[config.mk]
export PLATFORM = ihp-sg13g2
export DESIGN_NAME = seg_scan_driver_flat
export DESIGN_NICKNAME = d
export VERILOG_FILES = /design/src/rtl/seg_scan_driver_if.sv /design/src/rtl/seg_scan_driver.sv /design/src/flat_wrapper.sv
export SDC_FILE = /design/constraint.sdc
export NUM_CORES = 1
export LEC_CHECK = 0
export ABC_AREA = 1
export ABC_CLOCK_PERIOD_IN_PS = 1600
export BUFFER_PORTS_ARGS = -buffer_cell sg13g2_buf_2
export CORE_MARGIN = 22
export CORE_UTILIZATION = 45
export CTS_CLUSTER_SIZE = 8
export DETAILED_ROUTE_END_ITERATION = 16
export GPL_TIMING_DRIVEN = 0
export PLACE_DENSITY_LB_ADDON = 0.15
export SLEW_MARGIN = 20
export SYNTH_ARGS = -nofsm -noshare
export SYNTH_HDL_FRONTEND = slang
export SYNTH_SLANG_ARGS = --single-unit
export TNS_END_PERCENT = 50
[constraint.sdc]
create_clock -name clk -period 1.6 [get_ports clk]
set_input_delay 0.48 -clock clk [delete_from_list [all_inputs] [get_ports clk]]
set_output_delay 0.48 -clock clk [all_outputs]
set_load 0.03 [all_outputs]
[src/rtl/seg_scan_driver_if.sv]
// ============================================================================
// Module : seg_scan_driver_if
// Brief  : Segment-word, brightness and display-pin bundle for seg_scan_driver.
//          The blink_mask member exists only when SEG_BLINK_EN is defined.
// Rev    : 1.0  initial release
// ============================================================================
`default_nettype none

interface seg_scan_driver_if;
  logic [55:0] seg_in;
  logic [2:0]  brightness;
  logic [6:0]  seg_pins;
  logic [7:0]  dig_en;
  logic        frame_start;
`ifdef SEG_BLINK_EN
  logic [7:0]  blink_mask;

  modport master (
    output seg_in, brightness, blink_mask,
    input  seg_pins, dig_en, frame_start
  );

  modport slave (
    input  seg_in, brightness, blink_mask,
    output seg_pins, dig_en, frame_start
  );
`else
  modport master (
    output seg_in, brightness,
    input  seg_pins, dig_en, frame_start
  );

  modport slave (
    input  seg_in, brightness,
    output seg_pins, dig_en, frame_start
  );
`endif
endinterface

`default_nettype wire

[src/rtl/seg_scan_driver.sv]
// ============================================================================
// Module : seg_scan_driver
// Brief  : 8-digit common-anode 7-segment scan driver with per-slot blanking,
//          8-step brightness PWM and once-per-frame word latching.
//          Optional digit blinking is enabled by defining SEG_BLINK_EN.
// Rev    : 1.0  initial release
// ============================================================================
`default_nettype none

module seg_scan_driver #(
  parameter int DIGIT_CYCLES = 50000,
  parameter int BLANK_CYCLES = 500,
  parameter int BLINK_FRAMES = 64
) (
  input  wire logic        clk,
  input  wire logic        rst_n,
  seg_scan_driver_if.slave bus
);

  localparam int c_cnt_w     = $clog2(DIGIT_CYCLES);
  localparam int c_thr_w     = c_cnt_w + 4;
  localparam int c_on_cycles = DIGIT_CYCLES - BLANK_CYCLES;
  localparam int c_step      = c_on_cycles / 8;

  if ((DIGIT_CYCLES < BLANK_CYCLES + 8) || (BLANK_CYCLES < 1) || (BLINK_FRAMES < 1))
  begin : g_param_check
    $error("seg_scan_driver: illegal DIGIT_CYCLES/BLANK_CYCLES/BLINK_FRAMES");
  end

  logic [c_cnt_w-1:0] r_slot_cnt;
  logic [2:0]         r_digit;
  logic [55:0]        r_frame;
  logic [2:0]         r_bri;
  logic [6:0]         r_seg;
  logic [7:0]         r_dig;
  logic               r_frame_start;

  logic               w_slot_end;
  logic               w_frame_edge;
  logic [c_thr_w-1:0] w_cnt_ext;
  logic [c_thr_w-1:0] w_lit_end;
  logic               w_lit;
  logic               w_dark;
  logic [6:0]         w_digits [8];
  logic [6:0]         w_digit_seg;
  logic [7:0]         w_dig_onehot;

  // Slot k shows the k-th 7-bit field counted from the MSB end.
  for (genvar k = 0; k < 8; k++) begin : g_unpack
    assign w_digits[k] = r_frame[55-7*k -: 7];
  end

  assign w_slot_end   = (r_slot_cnt == c_cnt_w'(DIGIT_CYCLES - 1));
  assign w_frame_edge = (r_slot_cnt == '0) && (r_digit == 3'd0);
  assign w_cnt_ext    = c_thr_w'(r_slot_cnt);
  assign w_lit_end    = c_thr_w'(BLANK_CYCLES)
                      + (c_thr_w'(r_bri) + c_thr_w'(1)) * c_thr_w'(c_step);
  assign w_lit        = (w_cnt_ext >= c_thr_w'(BLANK_CYCLES)) && (w_cnt_ext < w_lit_end);
  assign w_digit_seg  = w_digits[r_digit];
  assign w_dig_onehot = ~(8'h80 >> r_digit);

`ifdef SEG_BLINK_EN
  localparam int c_fc_w = (BLINK_FRAMES > 1) ? $clog2(BLINK_FRAMES) : 1;

  logic [c_fc_w-1:0] r_frame_cnt;
  logic              r_blink_phase;
  logic [7:0]        r_mask;
  logic              w_frame_end;

  assign w_frame_end = w_slot_end && (r_digit == 3'd7);
  // Slot k drives dig_en[7-k], so the mask is indexed from the top.
  assign w_dark      = r_blink_phase && r_mask[3'd7 - r_digit];

  always_ff @(posedge clk or negedge rst_n) begin
    if (!rst_n) begin
      r_frame_cnt   <= '0;
      r_blink_phase <= 1'b0;
      r_mask        <= 8'h00;
    end else begin
      if (w_frame_edge) begin
        r_mask <= bus.blink_mask;
      end
      if (w_frame_end) begin
        if (r_frame_cnt == c_fc_w'(BLINK_FRAMES - 1)) begin
          r_frame_cnt   <= '0;
          r_blink_phase <= ~r_blink_phase;
        end else begin
          r_frame_cnt <= r_frame_cnt + c_fc_w'(1);
        end
      end
    end
  end
`else
  assign w_dark = 1'b0;
`endif

  always_ff @(posedge clk or negedge rst_n) begin
    if (!rst_n) begin
      r_slot_cnt    <= '0;
      r_digit       <= 3'd0;
      r_frame       <= '1;
      r_bri         <= 3'd0;
      r_seg         <= 7'h7F;
      r_dig         <= 8'hFF;
      r_frame_start <= 1'b0;
    end else begin
      if (w_slot_end) begin
        r_slot_cnt <= '0;
        r_digit    <= r_digit + 3'd1;
      end else begin
        r_slot_cnt <= r_slot_cnt + c_cnt_w'(1);
      end

      if (r_slot_cnt == '0) begin
        r_bri <= bus.brightness;
      end

      if (w_frame_edge) begin
        r_frame <= bus.seg_in;
      end
      r_frame_start <= w_frame_edge;

      // Slot start is always blanked, so the stale word/brightness seen on
      // the latching edge itself never reaches the pins.
      if (w_lit && !w_dark) begin
        r_seg <= w_digit_seg;
        r_dig <= w_dig_onehot;
      end else begin
        r_seg <= 7'h7F;
        r_dig <= 8'hFF;
      end
    end
  end

  assign bus.seg_pins    = r_seg;
  assign bus.dig_en      = r_dig;
  assign bus.frame_start = r_frame_start;

endmodule

`default_nettype wire

[src/flat_wrapper.sv]
// flat-port wrapper written by rule: the top's interface ports become plain ports
module seg_scan_driver_flat 
#(
  parameter int DIGIT_CYCLES = 50000,
  parameter int BLANK_CYCLES = 500,
  parameter int BLINK_FRAMES = 64
)
  (clk, rst_n, bus_seg_in, bus_brightness, bus_seg_pins, bus_dig_en, bus_frame_start);
  seg_scan_driver_if bus_i ();
  input  wire logic clk;
  input  wire logic rst_n;
  input wire logic [$bits(bus_i.seg_in)-1:0] bus_seg_in;
  input wire logic [$bits(bus_i.brightness)-1:0] bus_brightness;
  output wire logic [$bits(bus_i.seg_pins)-1:0] bus_seg_pins;
  output wire logic [$bits(bus_i.dig_en)-1:0] bus_dig_en;
  output wire logic [$bits(bus_i.frame_start)-1:0] bus_frame_start;
  assign bus_i.seg_in = bus_seg_in;
  assign bus_i.brightness = bus_brightness;
  assign bus_seg_pins = bus_i.seg_pins;
  assign bus_dig_en = bus_i.dig_en;
  assign bus_frame_start = bus_i.frame_start;
  seg_scan_driver #(.DIGIT_CYCLES(DIGIT_CYCLES), .BLANK_CYCLES(BLANK_CYCLES), .BLINK_FRAMES(BLINK_FRAMES)) u_core (.clk(clk), .rst_n(rst_n), .bus(bus_i));
endmodule
==> results.tsv, run 1 <==
stage	metric	value	unit
synthesis	xor/xnor cell area share of the yosys netlist	0.0227	
hold_path	worst hold path type	input pin to register	
grt	All-Layer GR Usage	0.0798	
floorplanning	Ports	77	
finish	FILL cells	1015	
cts	Clock Latency Late Sink	340	ps
finish	final net count	692	
hold_path	HP Start	bus_seg_in[44]	
finish	fin cells	631	
timing	fin crit share	0.951	
flow_run	Max Cap Viol	0	
timing	Post-Route Skew	5.84	ps
route	DRT antenna net count	0	
worst_setup_path	required time of the critical path	1820	ps
synthesis	mux cell area share after synthesis	0	
worst_setup_path	Crit Path Max Fanout	8	
finish	Antenna diodes	0	
synthesis	synth warn	1	
placed_design	Post-DP Area	9250	µm²
finish	area of the multi-input gates	3000	µm²
worst_setup_path	Crit path top cell by count	buf_16	
timing	Slew headroom	0.883	
cts	H-tree depth	4	
power_and_ir_drop	leakage power	560	nW
route	DR vias	3736	
power_and_ir_drop	Power Total	0.00476	W
route	wire per inst	28.9	µm
worst_setup_path	crit path cell chain	inv_2 > nand4_1 > nor4_2 > nand4_1 > buf_4 > nor2b_2 > buf_8 > buf_16 > buf_16 > buf_16 > buf_8 > nor2_1 > a21oi_2	
synthesis	Compound-Gate Fraction of Synth Area	0.128	
cts	Clock transition at path regs	40	ps
finish	register area	4610	µm²
placed_design	HPWL after detailed placement	14000	µm
worst_setup_path	CP Launch Type	register	
route	Initial DRC Count	161	
status	status	finished, violations left	
synthesis	Post-Synthesis Cells	488	
cts	Max Buffers Root-to-Sink	2	
floorplanning	core box area	18000	µm²
placed_design	DP Worst Slack	-548	ps
floorplanning	Initial Util	0.463	
placed_design	port bufs	76	
finish	area grow syn2layout	20.1	%
worst_setup_path	Crit Reg-Reg Startpoint	u_core.r_slot_cnt[12]	
grt	vias in the first global route	4151	
cts	clock sink count	94	
synthesis	syn nets	549	
status	violated checks	max-fanout violations	
worst_setup_path	CP max stage cell	dfrbpq_2	
worst_setup_path	critical path class	register to register	
floorplanning	width of the die	180	µm
grt	first-pass GRT wire length	28300	µm
synthesis	main combinational cell family by area after synthesis	simple AND/OR/NAND/NOR gates	
cts	CTS tree	built	
cts	# hold bufs at CTS	0	
floorplanning	Tap Cells	0	
worst_setup_path	kind of cell adding the most delay to the critical path	simple AND/OR/NAND/NOR gates	
floorplanning	Die ar.	32400	µm²
power_and_ir_drop	Pwr Density	476	nW/µm²
finish	design area	9990	µm²
timing	Max Freq	657	MHz
floorplanning	Site Rows	35	
grt	initial antenna violation count	0	
worst_setup_path	WP buf/inv	7	
worst_setup_path	CP startpoint	u_core.r_slot_cnt[12]	
worst_setup_path	Worst path max stage delay	200	ps
worst_setup_path	flop-to-flop setup slack	80	ps
timing	Final Critical Period	1520	ps
floorplanning	die height	180	µm
grt	GRT overflow	0	
placed_design	global placer's final weighted congestion	0.511	
route	vias per inst	5.92	
cts	Root Driver	buf_4	
power_and_ir_drop	Worst VDD drop	0.00587	V
worst_setup_path	Worst EP arrival	1740	ps
synthesis	post-synthesis sequential element count	94	
route	Routed WL	18200	µm
synthesis	post-synthesis simple-gate area fraction	0.208	
cts	cts bufs inserted	17	
timing	RSZ-0062 raised after global routing	yes	
worst_setup_path	Worst Setup End Kind	register	
route	drt drc	0	
route	drt pass-1 iters	4	
grt	largest net degree at the start of global routing	17	
timing	Slew Viols, Final	0	
synthesis	Avg Inst Size Synth	17.1	µm²
placed_design	Placed Instances	597	
timing	final setup TNS	0	ps
timing	max-fanout violation count	1	
timing	final setup margin	78.7	ps
synthesis	Cell Area, Synth	8320	µm²
timing	Final Setup Violations	0	
timing	Worst-Margin Slew	294	ps
timing	Fin. Hold Viols	0	
synthesis	register area share after synthesis	0.553	
synthesis	Distinct cells, synth	29	
finish	share of cells above drive strength 1	0.271	
report_power, final:
group | switching, W | internal (W)
registers | 0.0000282 | 0.00319
clock network | 0.000595 | 0.000759
logic | 0.000103 | 0.0000842
through the flow:
| step | utilization | hold slack (ps) |
|---|---|---|
| floorplan | - | 260 |
| global placement | 0.501 | 278 |
| detailed placement | 0.515 | 279 |
| CTS | 0.550 | 253 |
| global route | 0.556 | 235 |
| finish | 0.556 | 266 |
cells in the final DEF, fill, tap and decap left out, drive strengths merged:
cell / n
a21oi: 76
and2: 1
or4: 10
nand2b: 4
nand3: 9
dfrbpq: 94
inv: 52
nor3: 14
and3: 1
nor2b: 10
xor2: 1
xnor2: 12
nor2: 118
buf: 161
o21ai: 27
nand4: 3
a22oi: 2
nor4: 5
nand2: 31
Yosys cell counts, drive strengths merged:
cell type | instances | area share
xor2 | 1 | 0.0017
and2 | 1 | 0.0011
and3 | 1 | 0.0015
nand3 | 9 | 0.0098
xnor2 | 12 | 0.021
o21ai | 27 | 0.029
or4 | 10 | 0.017
buf | 20 | 0.054
nor3 | 14 | 0.018
dfrbpq | 94 | 0.55
inv | 50 | 0.035
a22oi | 2 | 0.0026
nor2b | 10 | 0.012
nand2 | 31 | 0.029
a21oi | 76 | 0.096
nor2 | 118 | 0.10
nand4 | 3 | 0.0039
nor4 | 5 | 0.0078
nand2b | 4 | 0.0044
cells by family after synthesis:
family / after synthesis
buf+inv: 70
flops: 94
xor+xnor: 13
compound gates: 105
simple gates: 206
metal layers:
metal | routed length (µm) | vias to the layer above | share of wire | global-route usage
Metal1 | - | 1957 | - | -
Metal2 | 9100 | 1729 | 0.50 | 0.191
Metal3 | 8810 | 50 | 0.48 | 0.135
Metal4 | 327 | 0 | 0.018 | 0
Metal5 | 0 | - | 0 | 0
state kept, by name (all words and copies together), names as in the netlist:
name	cells
u_core.bus.dig_en	8
u_core.r_slot_cnt	16
u_core.bus.seg_pins	7
u_core.bus.frame_start	1
u_core.r_bri	3
u_core.r_frame	56
u_core.r_digit	3
cell type report:
cell class,instances,share of cell area
Buffer,20,0.0447
Clock buffer,17,0.0392
Clock inverter,2,0.00109
Inverter,50,0.0298
Multi-Input combinational cell,324,0.300
Sequential cell,94,0.462
Timing Repair Buffer,124,0.124
what timing repair did:
item                                    CTS  global route
endpoints found under the setup margin   51            79
pin swaps                                 3             3
setup buffers                            13             5
resized for setup                        27            16
path summary, 6_finish.rpt:
path | cells after the start | end
hold / removal | 2 | u_core.r_frame[44]
hold reg to reg | 1 | u_core.r_slot_cnt[0]
setup reg to reg | 13 | u_core.r_frame[48]
setup / recovery | 13 | u_core.r_frame[48]
min in group asynchronous | 3 | u_core.r_frame[31]
max in group asynchronous | 5 | u_core.bus.dig_en[1]
Note: power is estimated with default switching activity, not from simulation.
==> run 2: changes to the inputs <==
Settings changed: BUFFER_PORTS_ARGS -buffer_cell sg13g2_buf_2 to -buffer_cell sg13g2_buf_4, CORE_MARGIN 22 to unset.
==> run 2 against run 1 <==
Compared with the run above: the run still ends with max-fanout violations unresolved; maximum frequency is 2.4% lower; routed wire length fell by 4.9%; cell area up 4.2%; total power rose by 0.45%; clock power is essentially flat; clock skew grew 2.3 ps; sequential cell count did not move; core utilization rose by 2.6 points; critical path type unchanged; highest routed layer unchanged.
==> results.tsv, run 2 (synthesis results as in run 1) <==
stage	metric	value	unit
worst_setup_path	critical path class	register to register	
timing	Worst-Margin Slew	273	ps
timing	final hold slack	281	ps
worst_setup_path	CP Launch Type	register	
finish	largest reg by FF count	u_core.r_frame	
cts	Root Driver	buf_4	
placed_design	HPWL after detailed placement	13400	µm
timing	Max Freq	641	MHz
hold_path	worst hold path type	input pin to register	
placed_design	port bufs	76	
floorplanning	Ports	77	
power_and_ir_drop	Pwr Density	459	nW/µm²
timing	fin crit share	0.975	
grt	vias in the first global route	4132	
placed_design	Placed Instances	598	
finish	share of cells above drive strength 1	0.268	
cts	CTS tree	built	
flow_run	Max Cap Viol	0	
worst_setup_path	CP startpoint	u_core.r_slot_cnt[10]	
route	DRT antenna net count	0	
grt	first-pass GRT wire length	27400	µm
worst_setup_path	flop-to-flop setup slack	40	ps
worst_setup_path	Critical Path Sink	u_core.r_digit[2]	
timing	RSZ-0062 raised after global routing	yes	
finish	most common cell after layout, fill and taps aside	nor2_1	
route	Initial DRC Count	186	
cts	Clock Latency Late Sink	340	ps
cts	clock sink count	94	
route	vias per inst	5.97	
grt	GRT overflow	0	
cts	Max Buffers Root-to-Sink	2	
timing	final setup margin	40.7	ps
power_and_ir_drop	Worst VDD drop	0.0411	V
timing	Final Setup Violations	0	
finish	Antenna diodes	0	
worst_setup_path	Worst EP arrival	1760	ps
timing	Final Critical Period	1560	ps
cts	Clock transition at path regs	40	ps
finish	commonest cells after routing, fill and taps aside	nor2_1, dfrbpq_1, buf_4, a21oi_1, buf_1	
floorplanning	core box area	17900	µm²
timing	Post-Route Skew	8.19	ps
worst_setup_path	Worst Setup End Kind	register	
status	status	finished, violations left	
timing	Fin. Hold Viols	0	
floorplanning	Initial Util	0.465	
power_and_ir_drop	leakage power	552	nW
route	DR vias	3788	
status	violated checks	max-fanout violations	
floorplanning	die height	171	µm
route	drt pass-1 iters	4	
floorplanning	width of the die	171	µm
placed_design	Post-DP Area	9670	µm²
finish	fin cells	635	
floorplanning	Die ar.	29200	µm²
floorplanning	Tap Cells	0	
finish	fin util	0.582	
grt	largest net degree at the start of global routing	17	
cts	cts bufs inserted	17	
finish	max reg flops	56	
timing	Slew headroom	0.891	
placed_design	global placer's final weighted congestion	0.498	
worst_setup_path	Crit Path Max Fanout	3	
timing	Slew Viols, Final	0	
worst_setup_path	Reg2Reg Depth	16	
worst_setup_path	required time of the critical path	1800	ps
route	wire per inst	27.3	µm
grt	All-Layer GR Usage	0.0844	
route	drt drc	0	
floorplanning	Site Rows	35	
cts	H-tree depth	4	
worst_setup_path	capturing point of the worst reg2reg path	u_core.r_digit[2]	
placed_design	DP Worst Slack	-552	ps
worst_setup_path	Crit Reg-Reg Startpoint	u_core.r_slot_cnt[10]	
timing	max-fanout violation count	1	
grt	initial antenna violation count	0	
finish	area grow syn2layout	25.2	%
finish	final net count	696	
finish	design area	10400	µm²
route	Routed WL	17300	µm
run 2: changes by cell type in the layout (fill, tap and decap cells not counted), sizes merged:
cell	before	now
buf	161	165
run 2: per-layer routing:
layer,GRT usage,wire length (µm)
Metal5,0,0
Metal4,0,299
Metal3,0.151,8730
Metal2,0.189,8310
run 2: report_power, final:
part           internal (W)  switching, W
Clock              0.000758      0.000587
Combinational      0.000116      0.000102
Sequential          0.00319     0.0000282
run 2: how the worst min path moves through the flow:
stage                     depth (start not counted)              endpoint                  from
after floorplan                                   1  u_core.r_slot_cnt[0]  u_core.r_slot_cnt[0]
after global placement                            1  u_core.r_slot_cnt[0]  u_core.r_slot_cnt[0]
after detailed placement                          1  u_core.r_slot_cnt[0]  u_core.r_slot_cnt[0]
after CTS                                         2    u_core.r_frame[44]        bus_seg_in[44]
after global routing                              2    u_core.r_frame[44]        bus_seg_in[44]
final                                             2    u_core.r_frame[46]        bus_seg_in[46]
run 2: per-stage QoR:
step / power, W / setup TNS [ps]
after global placement: 0.00345 / 0
after detailed placement: 0.00346 / -23540
after floorplan: 0.00331 / 0
after global routing: 0.00492 / -75.8
after CTS: 0.00480 / 0
final: 0.00478 / 0
run 2: what timing repair did:
item / CTS / global route
resized for setup: 24 / 13
setup buffers: 17 / 4
pin swaps: 4 / 4
endpoints found under the setup margin: 52 / 77
hold buffers: 0 / 0
run 2: worst max-delay path, stage by stage (launching register included):
cell and delay (ps):
dfrbpq_2 190, inv_2 40, nand4_1 180, buf_1 110, buf_1 70, buf_1 60, buf_1 60, buf_1 60
buf_1 60, buf_1 70, buf_1 60, buf_2 70, inv_1 30, nand3_1 90, buf_4 120, nor2_2 60
xnor2_1 90
run 2: area by class of cell:
class	count	area, µm²
Timing Repair Buffer	128	1640
Multi-Input combinational cell	324	3020
Clock inverter	2	10.9
Fill cell	917	7490
Buffer	20	446
Sequential cell	94	4610
Clock buffer	17	392
Inverter	50	298
